**src/rtl/decoder_scan_ctrl_pkg.sv**
```systemverilog
// Shared types and sizes for the decoder scan controller.
// State encoding plus channel-count constants used by the top, finder and interface.
package decoder_scan_pkg;

  localparam int NCHAN = 16;
  localparam int IDXW  = 4;

  typedef enum logic [1:0] {
    IDLE  = 2'd0,
    BLANK = 2'd1,
    DRIVE = 2'd2
  } state_e;

endpackage

```
**src/rtl/decoder_scan_ctrl_if.sv**
```systemverilog
// Control/status bundle between a scan requester and the decoder scan controller.
// master = requester (drives start/stop/config), slave = controller (drives decoder address/status).
interface decoder_scan_ctrl_if import decoder_scan_pkg::*; #(
  parameter int DW = 8
);

  logic             start;
  logic             stop;
  logic             mode_cont;
  logic [NCHAN-1:0] chan_mask;
  logic [DW-1:0]    dwell;
  logic             sel_a1;
  logic             sel_a2;
  logic             sel_a3;
  logic             sel_w;
  logic             sel_en;
  logic [IDXW-1:0]  chan_idx;
  logic             busy;
  logic             done;

  modport master (
    output start, stop, mode_cont, chan_mask, dwell,
    input  sel_a1, sel_a2, sel_a3, sel_w, sel_en, chan_idx, busy, done
  );

  modport slave (
    input  start, stop, mode_cont, chan_mask, dwell,
    output sel_a1, sel_a2, sel_a3, sel_w, sel_en, chan_idx, busy, done
  );

endinterface

```
**src/rtl/decoder_scan_ctrl_next_chan_finder.sv**
```systemverilog
// Combinational priority search: lowest set mask bit above cur (or at/above cur when incl),
// optionally wrapping to the lowest set bit overall when nothing lies above.
module next_chan_finder import decoder_scan_pkg::*; (
  input  logic [NCHAN-1:0] mask,
  input  logic [IDXW-1:0]  cur,
  input  logic             incl,
  input  logic             wrap,
  output logic             found,
  output logic [IDXW-1:0]  next
);

  logic            above_vld;
  logic            low_vld;
  logic [IDXW-1:0] above_idx;
  logic [IDXW-1:0] low_idx;

  // Descending scan so the lowest qualifying index is the last one written.
  always_comb begin
    above_vld = 1'b0;
    above_idx = '0;
    low_vld   = 1'b0;
    low_idx   = '0;
    for (int i = NCHAN - 1; i >= 0; i--) begin
      if (mask[i]) begin
        low_vld = 1'b1;
        low_idx = IDXW'(i);
        if ((IDXW'(i) > cur) || (incl && (IDXW'(i) == cur))) begin
          above_vld = 1'b1;
          above_idx = IDXW'(i);
        end
      end
    end
  end

  assign found = above_vld | (wrap & low_vld);
  assign next  = above_vld ? above_idx : low_idx;

endmodule

```
**src/rtl/decoder_scan_ctrl.sv**
```systemverilog
// Scans the 16 outputs of a 4-to-16 one-hot decoder in order, skipping masked channels,
// holding the decoder enable low for BLANK_CYC cycles around every address change.
module decoder_scan_ctrl import decoder_scan_pkg::*; #(
  parameter int DW        = 8,
  parameter int BLANK_CYC = 1
) (
  input  logic               clk,
  input  logic               rst_n,
  decoder_scan_ctrl_if.slave bus
);

  localparam int             BW         = (BLANK_CYC > 1) ? $clog2(BLANK_CYC) : 1;
  localparam logic [BW-1:0]  BLANK_LAST = BW'(BLANK_CYC - 1);

  state_e          state_q, state_d;
  logic [IDXW-1:0] idx_q, idx_d;
  logic            en_q, en_d;
  logic            busy_q, busy_d;
  logic            done_q, done_d;
  logic [BW-1:0]   bcnt_q, bcnt_d;
  logic [DW-1:0]   dcnt_q, dcnt_d;

  logic            first_vld, nxt_vld;
  logic [IDXW-1:0] first_idx, nxt_idx;
  logic [DW-1:0]   dwell_eff;

  next_chan_finder u_first (
    .mask  (bus.chan_mask),
    .cur   ('0),
    .incl  (1'b1),
    .wrap  (1'b0),
    .found (first_vld),
    .next  (first_idx)
  );

  next_chan_finder u_next (
    .mask  (bus.chan_mask),
    .cur   (idx_q),
    .incl  (1'b0),
    .wrap  (bus.mode_cont),
    .found (nxt_vld),
    .next  (nxt_idx)
  );

  assign dwell_eff = (bus.dwell == '0) ? DW'(1) : bus.dwell;

  always_comb begin
    state_d = state_q;
    idx_d   = idx_q;
    en_d    = en_q;
    busy_d  = busy_q;
    done_d  = 1'b0;
    bcnt_d  = bcnt_q;
    dcnt_d  = dcnt_q;
    // stop overrides everything, including a simultaneous start in IDLE.
    if (bus.stop) begin
      state_d = IDLE;
      en_d    = 1'b0;
      busy_d  = 1'b0;
    end else begin
      case (state_q)
        IDLE: begin
          if (bus.start) begin
            if (first_vld) begin
              idx_d   = first_idx;
              state_d = BLANK;
              busy_d  = 1'b1;
              bcnt_d  = BLANK_LAST;
            end else begin
              done_d = 1'b1;
            end
          end
        end
        BLANK: begin
          if (bcnt_q == '0) begin
            state_d = DRIVE;
            en_d    = 1'b1;
            dcnt_d  = dwell_eff;
          end else begin
            bcnt_d = bcnt_q - BW'(1);
          end
        end
        DRIVE: begin
          if (dcnt_q <= DW'(1)) begin
            en_d = 1'b0;
            if (nxt_vld) begin
              idx_d   = nxt_idx;
              state_d = BLANK;
              bcnt_d  = BLANK_LAST;
            end else begin
              state_d = IDLE;
              busy_d  = 1'b0;
              done_d  = 1'b1;
            end
          end else begin
            dcnt_d = dcnt_q - DW'(1);
          end
        end
        default: begin
          state_d = IDLE;
          en_d    = 1'b0;
          busy_d  = 1'b0;
        end
      endcase
    end
  end

  always_ff @(posedge clk or negedge rst_n) begin
    if (!rst_n) begin
      state_q <= IDLE;
      idx_q   <= '0;
      en_q    <= 1'b0;
      busy_q  <= 1'b0;
      done_q  <= 1'b0;
      bcnt_q  <= '0;
      dcnt_q  <= '0;
    end else begin
      state_q <= state_d;
      idx_q   <= idx_d;
      en_q    <= en_d;
      busy_q  <= busy_d;
      done_q  <= done_d;
      bcnt_q  <= bcnt_d;
      dcnt_q  <= dcnt_d;
    end
  end

  assign bus.sel_a1   = idx_q[3];
  assign bus.sel_a2   = idx_q[2];
  assign bus.sel_a3   = idx_q[1];
  assign bus.sel_w    = idx_q[0];
  assign bus.sel_en   = en_q;
  assign bus.chan_idx = idx_q;
  assign bus.busy     = busy_q;
  assign bus.done     = done_q;

endmodule

```
**src/flat_wrapper.sv**
```systemverilog
// flat-port wrapper written by rule: the top's interface ports become plain ports
module decoder_scan_ctrl_flat import decoder_scan_pkg::*;
#(
  parameter int DW        = 8,
  parameter int BLANK_CYC = 1
)
  (clk, rst_n, bus_start, bus_stop, bus_mode_cont, bus_chan_mask, bus_dwell, bus_sel_a1, bus_sel_a2, bus_sel_a3, bus_sel_w, bus_sel_en, bus_chan_idx, bus_busy, bus_done);
  decoder_scan_ctrl_if #(.DW(DW)) bus_i ();
  input  logic clk;
  input  logic rst_n;
  input wire logic [$bits(bus_i.start)-1:0] bus_start;
  input wire logic [$bits(bus_i.stop)-1:0] bus_stop;
  input wire logic [$bits(bus_i.mode_cont)-1:0] bus_mode_cont;
  input wire logic [$bits(bus_i.chan_mask)-1:0] bus_chan_mask;
  input wire logic [$bits(bus_i.dwell)-1:0] bus_dwell;
  output wire logic [$bits(bus_i.sel_a1)-1:0] bus_sel_a1;
  output wire logic [$bits(bus_i.sel_a2)-1:0] bus_sel_a2;
  output wire logic [$bits(bus_i.sel_a3)-1:0] bus_sel_a3;
  output wire logic [$bits(bus_i.sel_w)-1:0] bus_sel_w;
  output wire logic [$bits(bus_i.sel_en)-1:0] bus_sel_en;
  output wire logic [$bits(bus_i.chan_idx)-1:0] bus_chan_idx;
  output wire logic [$bits(bus_i.busy)-1:0] bus_busy;
  output wire logic [$bits(bus_i.done)-1:0] bus_done;
  assign bus_i.start = bus_start;
  assign bus_i.stop = bus_stop;
  assign bus_i.mode_cont = bus_mode_cont;
  assign bus_i.chan_mask = bus_chan_mask;
  assign bus_i.dwell = bus_dwell;
  assign bus_sel_a1 = bus_i.sel_a1;
  assign bus_sel_a2 = bus_i.sel_a2;
  assign bus_sel_a3 = bus_i.sel_a3;
  assign bus_sel_w = bus_i.sel_w;
  assign bus_sel_en = bus_i.sel_en;
  assign bus_chan_idx = bus_i.chan_idx;
  assign bus_busy = bus_i.busy;
  assign bus_done = bus_i.done;
  decoder_scan_ctrl #(.DW(DW), .BLANK_CYC(BLANK_CYC)) u_core (.clk(clk), .rst_n(rst_n), .bus(bus_i));
endmodule
```
**config.mk**
```make
export PLATFORM = ihp-sg13g2
export DESIGN_NAME = decoder_scan_ctrl_flat
export DESIGN_NICKNAME = d
export VERILOG_FILES = /design/src/rtl/decoder_scan_ctrl_pkg.sv /design/src/rtl/decoder_scan_ctrl_if.sv /design/src/rtl/decoder_scan_ctrl_next_chan_finder.sv /design/src/rtl/decoder_scan_ctrl.sv /design/src/flat_wrapper.sv
export SDC_FILE = /design/constraint.sdc
export NUM_CORES = 1
export LEC_CHECK = 0
export BUFFER_PORTS_ARGS = -buffer_cell sg13g2_buf_2
export CAP_MARGIN = 10
export CORE_MARGIN = 17
export CORE_UTILIZATION = 56
export DETAILED_ROUTE_END_ITERATION = 10
export GPL_ROUTABILITY_DRIVEN = 0
export HOLD_SLACK_MARGIN = 0.02
export MAX_ROUTING_LAYER = Metal4
export PLACE_DENSITY = 0.82
export SYNTH_ARGS = -nofsm -noshare
export SYNTH_HDL_FRONTEND = slang
export SYNTH_SLANG_ARGS = --single-unit
```
**constraint.sdc**
```tcl
create_clock -name clk -period 1.6 [get_ports clk]
set_input_delay 0.08 -clock clk [delete_from_list [all_inputs] [get_ports clk]]
set_output_delay 0.08 -clock clk [all_outputs]
set_load 0.02 [all_outputs]
```
==> Yosys cells after proc, flatten, opt, wreduce, memory -nomap -nowiden <==
Index checks and enable logic that the tools add are counted.
{ "word_totals": {"inputBits": 29, "out_inout_bits": 11, "register_bits": 18, "wordCells": 185} }
{ "classes": {"n_addsub": 2, "bitwise": 3, "magnitude_cmp": 16, "mux": 131, "reduce_logical": 11, "n_eq_ne": 15} }
{ "op_table": {"columns": ["operator", "n"], "rows": [
  ["4-bit 2-to-1 mux", 51],
  ["1-bit 2-to-1 mux", 65],
  ["4-bit greater-than comparator, first input constant", 8],
  ["8-bit 2-to-1 mux", 3],
  ["3-bit by 4-bit greater-than comparator with 1-bit output, first input constant", 4],
  ["8-bit one-hot mux with 2 select lines", 1],
  ["2-bit inequality test, second input constant", 6],
  ["3-bit inequality test, second input constant", 4],
  ["6-bit AND reduction", 2],
  ["2-bit 2-to-1 mux", 5],
  ["1-bit one-hot mux with 3 select lines", 3],
  ["2-bit by 4-bit greater-than comparator with 1-bit output, first input constant", 2],
  ["8-bit by 1-bit <= comparator with 1-bit output, second input constant", 1],
  ["8-bit zero test", 1],
  ["4-bit one-hot mux with 2 select lines", 1],
  ["4-bit AND reduction", 2],
  ["8-bit by 1-bit subtractor with 8-bit output, second input constant", 1],
  ["2-bit one-hot mux with 3 select lines", 1],
  ["5-bit AND reduction", 1],
  ["1-bit by 4-bit greater-than comparator with 1-bit output, first input constant", 1],
  ["2-bit by 1-bit inequality test with 1-bit output, second input constant", 2],
  ["2-bit nonzero test", 2],
  ["3-bit by 2-bit inequality test with 1-bit output, second input constant", 1],
  ["3-bit AND reduction", 1],
  ["other kinds (9)", 9]
]} }

==> Logic depth before layout (Yosys ltp) <==
Gate-level depths: netlist of the first run.
{ "depth": {"ltp_word": 36, "mapped_depth": 9, "mapped_depth_nobuf": 8} }

==> By module <==
A second synthesis of the first run with hierarchy kept.
{ "unflattened": {"hier_cells": 410, "area_unflattened_um2": 4589.8} }
{ "modules_own_cells": {"columns": ["module", "seq_area_each_um2", "instances", "area_per_inst_um2", "cells_each"], "rows": [
  ["next_chan_finder", 0.0, 2, 1373.3, 148],
  ["decoder_scan_ctrl", 832.8, 1, 1843.2, 114]
]} }

==> Least setup slack after synthesis of the first run <==
OpenSTA, ideal clock, no wires.
{ "synth_timing": {"path_type": "reg-to-reg", "from": "reg u_core.idx_q[1], in the netlist u_core.bus.chan_idx[1]", "to": "reg u_core.idx_q[2], in the netlist u_core.bus.chan_idx[2]", "arrival_ns": 1.163, "setup_ns": 0.118, "setup_slack_ns": 0.319, "path_stages_with_launch": 9, "path_cell_list": "dfrbpq_1 > buf_8 > nand2_1 > a21oi_1 > a21oi_1 > nor4_2 > a21o_2 > inv_4 > mux2_1"} }
{ "synth_via": {"elab_chain_cells": 35} }
{ "synth_lines": {"columns": ["item", "line", "text"], "rows": [
  ["start, declared", "decoder_scan_ctrl.sv:16", "logic [IDXW-1:0] idx_q, idx_d;"],
  ["start signal, assigned", "decoder_scan_ctrl.sv:119", "idx_q <= idx_d;"],
  ["4-bit greater-than comparator", "decoder_scan_ctrl_next_chan_finder.sv:27", "if ((IDXW'(i) > cur) || (incl && (IDXW'(i) == cur))) begin"],
  ["4-bit 2-to-1 mux / 1-bit 2-to-1 mux (equally long branches)", "decoder_scan_ctrl_next_chan_finder.sv:27", null],
  ["4-bit 2-to-1 mux / 1-bit 2-to-1 mux (equally long branches)", "decoder_scan_ctrl_next_chan_finder.sv:24", "if (mask[i]) begin"],
  ["4-bit 2-to-1 mux / 1-bit 2-to-1 mux (equally long branches)", "decoder_scan_ctrl_next_chan_finder.sv:27", null],
  ["4-bit 2-to-1 mux / 1-bit 2-to-1 mux (equally long branches)", "decoder_scan_ctrl_next_chan_finder.sv:24", null],
  ["4-bit 2-to-1 mux / 1-bit 2-to-1 mux (equally long branches)", "decoder_scan_ctrl_next_chan_finder.sv:27", null],
  ["4-bit 2-to-1 mux / 1-bit 2-to-1 mux (equally long branches)", "decoder_scan_ctrl_next_chan_finder.sv:24", null],
  ["4-bit 2-to-1 mux / 1-bit 2-to-1 mux (equally long branches)", "decoder_scan_ctrl_next_chan_finder.sv:27", null],
  ["[19 not listed]", null, null],
  ["4-bit 2-to-1 mux / 1-bit 2-to-1 mux (equally long branches)", "decoder_scan_ctrl_next_chan_finder.sv:27", null],
  ["4-bit 2-to-1 mux / 1-bit 2-to-1 mux (equally long branches)", "decoder_scan_ctrl_next_chan_finder.sv:24", null],
  ["4-bit 2-to-1 mux / 1-bit 2-to-1 mux (equally long branches)", "decoder_scan_ctrl_next_chan_finder.sv:27", null],
  ["4-bit 2-to-1 mux / 1-bit 2-to-1 mux (equally long branches)", "decoder_scan_ctrl_next_chan_finder.sv:24", null],
  ["4-bit 2-to-1 mux", "decoder_scan_ctrl_next_chan_finder.sv:36", "assign next = above_vld ? above_idx : low_idx;"],
  ["4-bit 2-to-1 mux", "decoder_scan_ctrl.sv:86", "if (nxt_vld) begin"],
  ["4-bit 2-to-1 mux", "decoder_scan_ctrl.sv:84", "if (dcnt_q <= DW'(1)) begin"],
  ["4-bit one-hot mux with 2 select lines", "decoder_scan_ctrl.sv:61", "case (state_q)"]
]} }
Parallel ways exist; a longest one is shown, timed or not. The select of a mux whose other input is x is not followed.
A chain may end at the register's enable or synchronous reset.

==> Final worst setup path of the first run <==
{ "layout_timing": {"from": "reg u_core.idx_q[3], in the netlist u_core.bus.chan_idx[3]", "to": "reg u_core.idx_q[0], in the netlist u_core.bus.chan_idx[0]"} }
The elaborated chain is that of the path after synthesis.

==> results.md, run 1 <==
- I/O Buffers: 39
- Post-Place Cells: roughly 280
- GRT Total Usage: 0.1051
- Pins over their fanout limit: 0
- Initial Util: 0.5962
- Main flop type after synthesis: dfrbpq_1
- Clock-pin slew on the worst setup and hold paths: roughly 0.040 ns
- Post-route ant nets: 0
- Ratio of cells with drive above 1 in the final layout: 0.2007
- Die ar.: around 0.011 mm2
- Tapcells: 0
- Minimum clock period: 1.457 ns
- Register area share after synthesis: 0.2871
- Setup Crit Path Kind: reg -> reg
- Net Count, Synth: 260
- Number of global-route vias before repair: around 1700
- Fillcell total: 260
- CTS Hold Buffers Added: 0
- Max Fclk: between 0.6 and 0.7 GHz
- Residual DRC: 0
- Final WL: between 6000 and 7000 um
- Post-CTS Setup Bufs: 0
- Yosys reg bits: 17
- Switch share: 0.3152
- Final Cycle Share: 0.9109
- Initial antenna violation count: 0
- Worst min path class: in -> reg
- GRT Metal2 Usage: 0.2061
- Avg Inst Size Synth: between 10 and 15 um2
- CTS tree: built
- Power per standard cell area: approximately 460 mW/mm2
- Remaining Overflow, GRT: 0
- Status: finished, final reports clean
- First-pass GRT wire length: about 9600 um
- Initial DRC Count: 136
- Max Cap Violations: 0
- Final Hold Viols: 0
- Most frequent cells in the layout: buf_2 (41), o21ai_1 (32), inv_1 (22), nand2_1 (22), a21oi_1 (21)
- # H-tree levels: 2
- Hold_ws: 0.03605 ns
- Slew @ Worst Pin: between 0.2 and 0.3 ns
- Internal power: 1061 uW
- Most Crowded Layer GR: Metal2
- CTS Sinks: 17
- Ys Warns: 1
- Num CTS Buffers: 5
- Pleak: 0.1106 uW
- Metal4 Track Usage GR: 0
- Worst Path Arrival: around 1.5 ns
- Total negative setup slack: 0 ns
- Pins Over Slew Limit: 0
- Cts repair resizes: 0
- Die H: about 110 um
- Final Cell Area: roughly 0.0033 mm2
- Slew headroom: 0.8827
- Synth area leader: dfrbpq_1
- Top cell type's share of synthesized area: 0.2871
- WP data required: about 1.7 ns
- Die Wd: 106.0 um
- I/O Pins: 40
- Clock Power Share: 0.145
- Syn-to-layout area delta: 15.13%
- N_diodes: 0
- Post-DP Area: 0.003250 mm2
- Reg power frac: 0.515
- Via/cell ratio: around 6.3
- Hpwl dp: between 4000 and 5000 um
- Pre-Repair DR Iteration Count: 4
- Final setup viols: 0
- Post-Syn Instances: between 200 and 250
- VDD IR-drop max: about 0.005 V
- DR WL/cell: 21.19 um
- Comb pwr share: 0.340
- Worst Path Max Fanout: 8
- Placement Setup Slack: about 0.18 ns
- Unrepaired setup endpoints after global routing: no
- Largest net degree at the start of global routing: 9
- Row count: 18
- Final net count: approximately 310
- Clock buffer depth: 2
- Cell area after synthesis: 0.002901 mm2
- CTS Root Cell: buf_4
- Commonest non-fill, non-tap cell in the layout: buf_2
- Switching power: 488.6 uW
- Via count: 1793
- Synth unique cells: 31
- Final Skew: 0.001446 ns
- Fin cells: around 280
- GRT Metal3 Usage: 0.1081
- Final setup margin: ~0.14 ns
- Core ar.: 0.004866 mm2
- Setup crit end kind: flop
- Worst skew pair latency: roughly 0.19 ns
- Synth top area cells: dfrbpq_1 (29%), o21ai_1 (10%), a21oi_1 (6.6%)
- Setup crit start kind: flop
worst paths after layout:
check                                  startpoint                endpoint  slack [ns]  cells past startpoint
max reg2reg                u_core.bus.chan_idx[3]  u_core.bus.chan_idx[0]        0.14                      8
max                        u_core.bus.chan_idx[3]  u_core.bus.chan_idx[0]        0.14                      8
min                                      bus_stop         u_core.bus.busy        0.04                      2
min in group asynchronous                   rst_n       u_core.bus.sel_en        0.08                      1
max in group asynchronous                   rst_n       u_core.state_q[1]        1.23                      2
min reg2reg                     u_core.bus.sel_en       u_core.bus.sel_en        0.31                      2
power by group through the flow:
stage	logic [uW]	registers [uW]	clock network, uW
after floorplan	360	812	0
after global placement	513	806	0
after detailed placement	519	808	0
after CTS	522	801	230
after global routing	578	813	248
final	527	799	225
synthesized netlist by cell type, types with 2 or more instances:
cell type,instances
or2_1,10
nor4_1,2
o21ai_1,32
and2_1,4
or3_1,6
nand3b_1,3
nand4_1,2
a21o_1,4
a221oi_1,5
nand3_1,9
dfrbpq_1,17
a21oi_1,21
a22oi_1,12
nor2b_1,7
nor4_2,6
inv_1,19
nand2_1,22
buf_8,3
nand2b_1,8
buf_1,7
nor2_1,12
nor3_1,9
mux2_1,3
worst max-delay path, stage by stage, from the launching register on:
cell and delay (ns):
dfrbpq_1 0.25, buf_2 0.17, nand2_2 0.10, and4_1 0.12
or2_1 0.14, nor4_2 0.19, nor2_1 0.11, or3_1 0.17
a22oi_1 0.09
cell families (layout without fill, tap and decap cells):
logic type | count (synthesis) | after routing | synth area share
DFF | 17 | 17 | 0.2871
muxes | 3 | 3 | 0.01876
AOI/OAI and AO/OA | 75 | 75 | 0.2582
and+or+nand+nor | 104 | 104 | 0.3490
buffers and inverters | 32 | 85 | 0.08694
state kept, by name, summed over array words and instances (netlist names):
| signal | flops |
|---|---|
| u_core.dcnt_q | 8 |
| u_core.bus.chan_idx | 4 |
| u_core.state_q | 2 |
| u_core.bus.busy | 1 |
| u_core.bus.done | 1 |
| u_core.bus.sel_en | 1 |
layer usage:
| layer | wire length [um] | up-vias |
|---|---|---|
| Metal1 | - | 939 |
| Metal4 | 261 | 0 |
| Metal3 | 2529 | 57 |
| Metal5 | 0 | - |
| Metal2 | 3227 | 797 |
layout make-up:
cell class                 count  area, um2  share of cell area
clock inverter                 3      16.33            0.004889
multi-input combinational    182       1816              0.5437
inverter                      21      121.6             0.03639
clock buffer                   5      72.58             0.02173
sequential                    17      832.8              0.2493
timing repair buffer          56      480.8              0.1439
metrics by stage:
step	utilization	power, uW
floorplan	-	1172
global route	0.6864	1639
finish	0.6864	1550
detailed placement	0.6678	1327
global placement	0.6678	1319
CTS	0.6861	1552
(Power assumes the default switching activity.)
==> run 2, diff against run 1 <==
--- a/config.mk
+++ b/config.mk
@@ -8,12 +8,13 @@
 export BUFFER_PORTS_ARGS = -buffer_cell sg13g2_buf_2
 export CAP_MARGIN = 10
 export CORE_MARGIN = 17
-export CORE_UTILIZATION = 56
+export CORE_UTILIZATION = 40
+export CTS_BUF_LIST = sg13g2_buf_4 sg13g2_buf_8 sg13g2_buf_16
 export DETAILED_ROUTE_END_ITERATION = 10
 export GPL_ROUTABILITY_DRIVEN = 0
 export HOLD_SLACK_MARGIN = 0.02
 export MAX_ROUTING_LAYER = Metal4
-export PLACE_DENSITY = 0.82
+export SETUP_SLACK_MARGIN = 0.3
 export SYNTH_ARGS = -nofsm -noshare
 export SYNTH_HDL_FRONTEND = slang
 export SYNTH_SLANG_ARGS = --single-unit
==> run 2 against run 1 <==
  * Worst setup slack better by 0.16 ns
  * Power is 7.2% higher
  * First-iteration DRC count down 5.1%
  * Clock skew about the same
  * Count of clock-buffer cells in the layout is the same
  * Die area is 26% higher
  * Core utilization down 17 points
  * Final area increased by 7.6%
  * Clock power about the same
  * Cell count rose by 7.4%
  * Highest routed layer unchanged
==> results.md, run 2 (same netlist as run 1, synthesis figures left out) <==
- Pins over their fanout limit: 0
- Clock Power Share: 0.134
- Total negative setup slack: 0 ns
- RR Endpoint: u_core.bus.chan_idx[2]
- Reg2reg setup slack: around 0.31 ns
- Final setup viols: 0
- Core ar.: between 0.007 and 0.008 mm2
- Placement Setup Slack: approximately 0.17 ns
- CTS Hold Buffers Added: 0
- Worst Path Max Fanout: 5
- Die H: 119.2 um
- Final Cell Area: 0.003594 mm2
- Max reg flops: 8
- Clock buffer depth: 2
- Max Fclk: between 0.7 and 0.8 GHz
- I/O Buffers: 39
- Via count: between 1500 and 2000
- N_diodes: 0
- DR WL/cell: about 22 um
- CTS Root Cell: buf_4
- Critical path depth in cells: 8
- Worst min path class: in -> reg
- Final Hold Viols: 0
- CP delay by family, top: compound AO/OA/AOI/OAI gates
- Max Cap Violations: 0
- Most frequent cells in the layout: buf_2 (44), o21ai_1 (32), buf_1 (29), nand2_1 (21), inv_1 (20)
- Reg power frac: 0.488
- CP Cell Sequence: buf_2, inv_1, a22oi_1, a21oi_2, nor4_2, a21o_2, inv_4, mux2_1
- Multi-input logic area: about 0.0018 mm2
- Residual DRC: 0
- Die ar.: 0.01420 mm2
- Tapcells: 0
- Most flops, register: u_core.dcnt_q
- Post-route ant nets: 0
- Final Skew: 0.001819 ns
- Worst Path Arrival: about 1.4 ns
- Max incr delay on CP: between 0.2 and 0.25 ns
- Flip-flop and latch area: 840.1 um2
- Metal3 Wirelength: roughly 2700 um
- CTS tree: built
- Switch share: 0.3155
- VDD IR-drop max: just under 0.009 V
- Commonest non-fill, non-tap cell in the layout: buf_2
- Final net count: roughly 330
- Metal2 wire length: roughly 3700 um
- Reg2reg start: u_core.bus.chan_idx[2]
- Clock-pin slew on the worst setup and hold paths: ~0.04 ns
- CP startpoint: u_core.bus.chan_idx[2]
- Post-DP Area: about 0.0033 mm2
- CP endpoint: u_core.bus.chan_idx[2]
- Initial antenna violation count: 0
- Pre-Repair DR Iteration Count: 4
- # H-tree levels: 2
- Setup Crit Path Kind: reg -> reg
- Final WL: roughly 7000 um
- Pleak: between 0.2 and 0.25 uW
- Remaining Overflow, GRT: 0
- Switching power: 524.2 uW
- Setup crit start kind: flop
- Ratio of cells with drive above 1 in the final layout: 0.2492
- I/O Pins: 40
- Die Wd: between 100 and 150 um
- Hold_ws: around 0.051 ns
- Hpwl dp: 5306 um
- Power per standard cell area: roughly 460 mW/mm2
- Slowest-stage cell, CP: nor4_2
- DR WL Metal4: 382 um
- Util after Layout: 0.5116
- Reg2Reg Depth: 8
- Final setup margin: 0.3074 ns
- Status: finished, final reports clean
- Internal power: ~1100 uW
- Pins Over Slew Limit: 0
- Unrepaired setup endpoints after global routing: yes
- Setup crit end kind: flop
- Row count: 22
- Syn-to-layout area delta: 23.89%
- Final Cycle Share: 0.8079
- GRT Total Usage: 0.09230
- Slew headroom: 0.8819
- Comb pwr share: 0.378
- Fillcell total: ~440
- Number of global-route vias before repair: between 1500 and 2000
- Slew @ Worst Pin: between 0.2 and 0.3 ns
- Largest net degree at the start of global routing: 9
- Via/cell ratio: 6.184
- Highest Signal Layer: Metal4
- Worst skew pair latency: approximately 0.18 ns
- Worst Path Buf+Inv: 3
- Minimum clock period: around 1.3 ns
- CTS Sinks: 17
- Initial Util: 0.4130
- WP data required: 1.67 ns
- Num CTS Buffers: 5
- Initial DRC Count: about 130
- First-pass GRT wire length: 10890 um
run 2: timing repair:
item,in CTS,in global routing
pin swaps,5,12
setup buffers,12,8
gates resized for setup,15,6
endpoints found under the setup margin,7,12
run 2: final cells by class:
cell class / count / area share
clock inverters: 3 / 0.004543
repair buffers: 77 / 0.1933
inverters: 21 / 0.03483
flip-flops and latches: 17 / 0.2337
multi-input cells: 182 / 0.5134
clock buffers: 5 / 0.02019
run 2: layer usage:
| metal | vias up | track usage |
|---|---|---|
| Metal1 | 984 | - |
| Metal3 | 70 | 0.09512 |
| Metal5 | - | - |
| Metal4 | 0 | 0.001342 |
| Metal2 | 832 | 0.1795 |
run 2: how the worst min path moves through the flow:
| stage | start | endpoint | cells after the start |
|---|---|---|---|
| detailed placement | bus_stop | u_core.bus.busy | 2 |
| finish | bus_stop | u_core.bus.busy | 2 |
| global placement | bus_stop | u_core.bus.busy | 2 |
| CTS | bus_stop | u_core.bus.busy | 2 |
| floorplan | bus_stop | u_core.bus.busy | 1 |
| global route | bus_stop | u_core.bus.busy | 2 |
run 2: power groups by stage:
stage	Sequential (uW)	Combinational (uW)	Clock, uW
floorplan	812	360	0
global placement	815	518	0
detailed placement	817	520	0
CTS	809	598	227
global route	824	693	245
finish	811	628	223
run 2: worst reg2reg max path, stage by stage (launching register included):
cell	delay (ns)
dfrbpq_2	0.21
buf_2	0.10
inv_1	0.06
a22oi_1	0.12
a21oi_2	0.10
nor4_2	0.22
a21o_2	0.20
inv_4	0.04
mux2_1	0.12
run 2: stage by stage:
stage | cells | power [uW]
global placement | 277 | 1333
CTS | 297 | 1634
floorplan | 231 | 1172
global route | 305 | 1762
detailed placement | 277 | 1337
finish | 305 | 1661
==> run 3, diff against run 2 <==
==> constraint.sdc (replaced) <==
create_clock -name clk -period 1.2 [get_ports clk]
set_input_delay 0.06 -clock clk [delete_from_list [all_inputs] [get_ports clk]]
set_output_delay 0.06 -clock clk [all_outputs]
set_load 0.02 [all_outputs]
==> run 3 against run 2 <==
  * The flow now finishes with violations (setup timing)
  * Wire length is 4.7% higher
  * Largest cell class unchanged
  * Core utilization is 5.6 points higher
  * Global-route usage is 0.63 points higher
  * Die area stayed put
  * Final area is 11% higher
==> results.md, run 3 (same netlist as run 1, synthesis figures left out) <==
- Status: complete, but fails checks
- Failing checks: setup timing
- DR WL/cell: around 20 um
- Clock buffer depth: 2
- Worst Path Arrival: ~1.4 ns
- Slew headroom: 0.9232
- Setup crit end kind: flop
- Minimum clock period: approximately 1.3 ns
- WP data required: between 1 and 1.5 ns
- Final WL: roughly 7000 um
- Most frequent cells in the layout: buf_1 (59), buf_2 (53), o21ai_1 (32), inv_1 (21), nand2_1 (20)
- Worst Path Max Fanout: 5
- Pwr Total: approximately 2300 uW
- Fillcell total: approximately 430
- Total negative setup slack: -0.5550 ns
- CP endpoint: u_core.bus.chan_idx[2]
- Reg2reg setup slack: -0.10 ns
- Clock-pin slew on the worst setup and hold paths: around 0.04 ns
- Pins over their fanout limit: 0
- Final Hold Viols: 0
- Hold depth: 3
- First-pass GRT wire length: 11550 um
- Max reg flops: 8
- Syn-to-layout area delta: 37.40%
- Ratio of cells with drive above 1 in the final layout: 0.2622
- Clock Power Share: 0.127
- Comb pwr share: 0.402
- I/O Buffers: 39
- Worst min path class: in -> reg
- Die H: 119.2 um
- Die Wd: around 120 um
- Final net count: ~380
- Final setup margin: -0.1013 ns
- Initial antenna violation count: 0
- Max incr delay on CP: 0.21 ns
- Switch share: 0.3161
- Setup Crit Path Kind: reg -> reg
- Max Fclk: roughly 0.77 GHz
- CP Cell Sequence: buf_1, nand2_2, and4_1, or2_1, nor4_2, a21o_2, inv_4, mux2_1
- Post-Place Cells: about 320
- Row count: 22
- Unrepaired setup endpoints after global routing: yes
- Fin cells: between 300 and 400
- Reg power frac: 0.470
- Number of global-route vias before repair: roughly 2100
- Switching power: roughly 730 uW
- Pins Over Slew Limit: 0
- Placement Setup Slack: -0.09921 ns
- Remaining Overflow, GRT: 0
- Reg2reg start: u_core.bus.chan_idx[2]
- # H-tree levels: 2
- N_diodes: 0
- Initial DRC Count: 66
- CTS Sinks: 17
- Pleak: ~0.21 uW
- VDD IR-drop max: slightly above 0.004 V
- CTS Root Cell: buf_4
- Hpwl dp: roughly 5700 um
- Die ar.: between 0.01 and 0.015 mm2
- Most flops, register: u_core.dcnt_q
- Reg2Reg Depth: 8
- Flip-flop and latch area: ~850 um2
- Internal power: roughly 1600 uW
- Post-route ant nets: 0
- Pre-Repair DR Iteration Count: 4
- Commonest non-fill, non-tap cell in the layout: buf_1
- Worst skew pair latency: about 0.19 ns
- Core ar.: ~0.007 mm2
- CTS tree: built
- Largest net degree at the start of global routing: 9
- RR Endpoint: u_core.bus.chan_idx[2]
- Residual DRC: 0
- Via count: around 2000
- Util after Layout: 0.5674
- Slowest-stage cell, CP: dfrbpq_2
- Final Cycle Share: 1.084
- Slew @ Worst Pin: just under 0.2 ns
- Setup crit start kind: flop
- Tapcells: 0
- GRT Total Usage: 0.09856
- Final Skew: 0.005121 ns
- Multi-input logic area: approximately 0.0019 mm2
- Initial Util: 0.4130
- Final setup viols: 7
- CP startpoint: u_core.bus.chan_idx[2]
- Num CTS Buffers: 5
- Power per standard cell area: 580.0 mW/mm2
- I/O Pins: 40
- Via/cell ratio: roughly 5.8
- Max Cap Violations: 0
## run 3: cell types whose count changed in the layout (fill, tap and decap cells not counted), sizes merged
cell | previous run | this run
dlygate4sd3 | 0 | 2
buf | 82 | 122
## run 3: layout make-up
cell class                 count  share of cell area
sequential                    17              0.2121
multi-input combinational    182              0.4661
inverter                      21             0.03368
clock buffer                   5             0.01821
timing repair buffer         119              0.2658
clock inverter                 3            0.004096
## run 3: worst min-delay path by stage
stage | to | startpoint
6_report | u_core.dcnt_q[7] | bus_dwell[7]
4_1_cts | u_core.dcnt_q[7] | bus_dwell[7]
2_1_floorplan | u_core.bus.busy | bus_stop
5_1_grt | u_core.dcnt_q[7] | bus_dwell[7]
3_3_place_gp | u_core.bus.busy | bus_stop
3_5_place_dp | u_core.bus.busy | bus_stop
## run 3: what timing repair did
item / CTS / global route
setup buffers: 18 / 1
endpoints found under the setup margin: 16 / 17
hold endpoints to repair: 1 / 0
pin swaps: 7 / 9
hold buffers: 2 / 0
resized for setup: 10 / 9
## run 3: metal layers
layer,global-route usage,vias to the layer above,wire [um]
Metal5,-,-,0
Metal3,0.1190,26,3327
Metal4,0,0,87
Metal1,-,1062,-
Metal2,0.1701,915,3726
## run 3: power by group through the flow
stage	Clock [uW]	Combinational [uW]	Sequential, uW
6_report	295	930	1090
3_5_place_dp	0	828	1090
4_1_cts	304	903	1080
3_3_place_gp	0	827	1090
2_1_floorplan	0	497	1100
5_1_grt	329	1020	1110
## run 3: metrics by stage
| stage | cell area, um2 | hold WS, ns |
|---|---|---|
| 6_report | 3986 | 0.06530 |
| 5_1_grt | 3986 | 0.05890 |
| 4_1_cts | 3935 | 0.06031 |
| 3_5_place_dp | 3640 | 0.2095 |
| 3_3_place_gp | 3640 | 0.2157 |
| 2_1_floorplan | 2961 | 0.1127 |
## run 3: critical path, delay by kind of cell, from the launching register on
family	cells	cell delay, ns
mux	1	0.12
simple gates	4	0.52
buf+inv	2	0.15
compound gates	1	0.20
flops	1	0.21
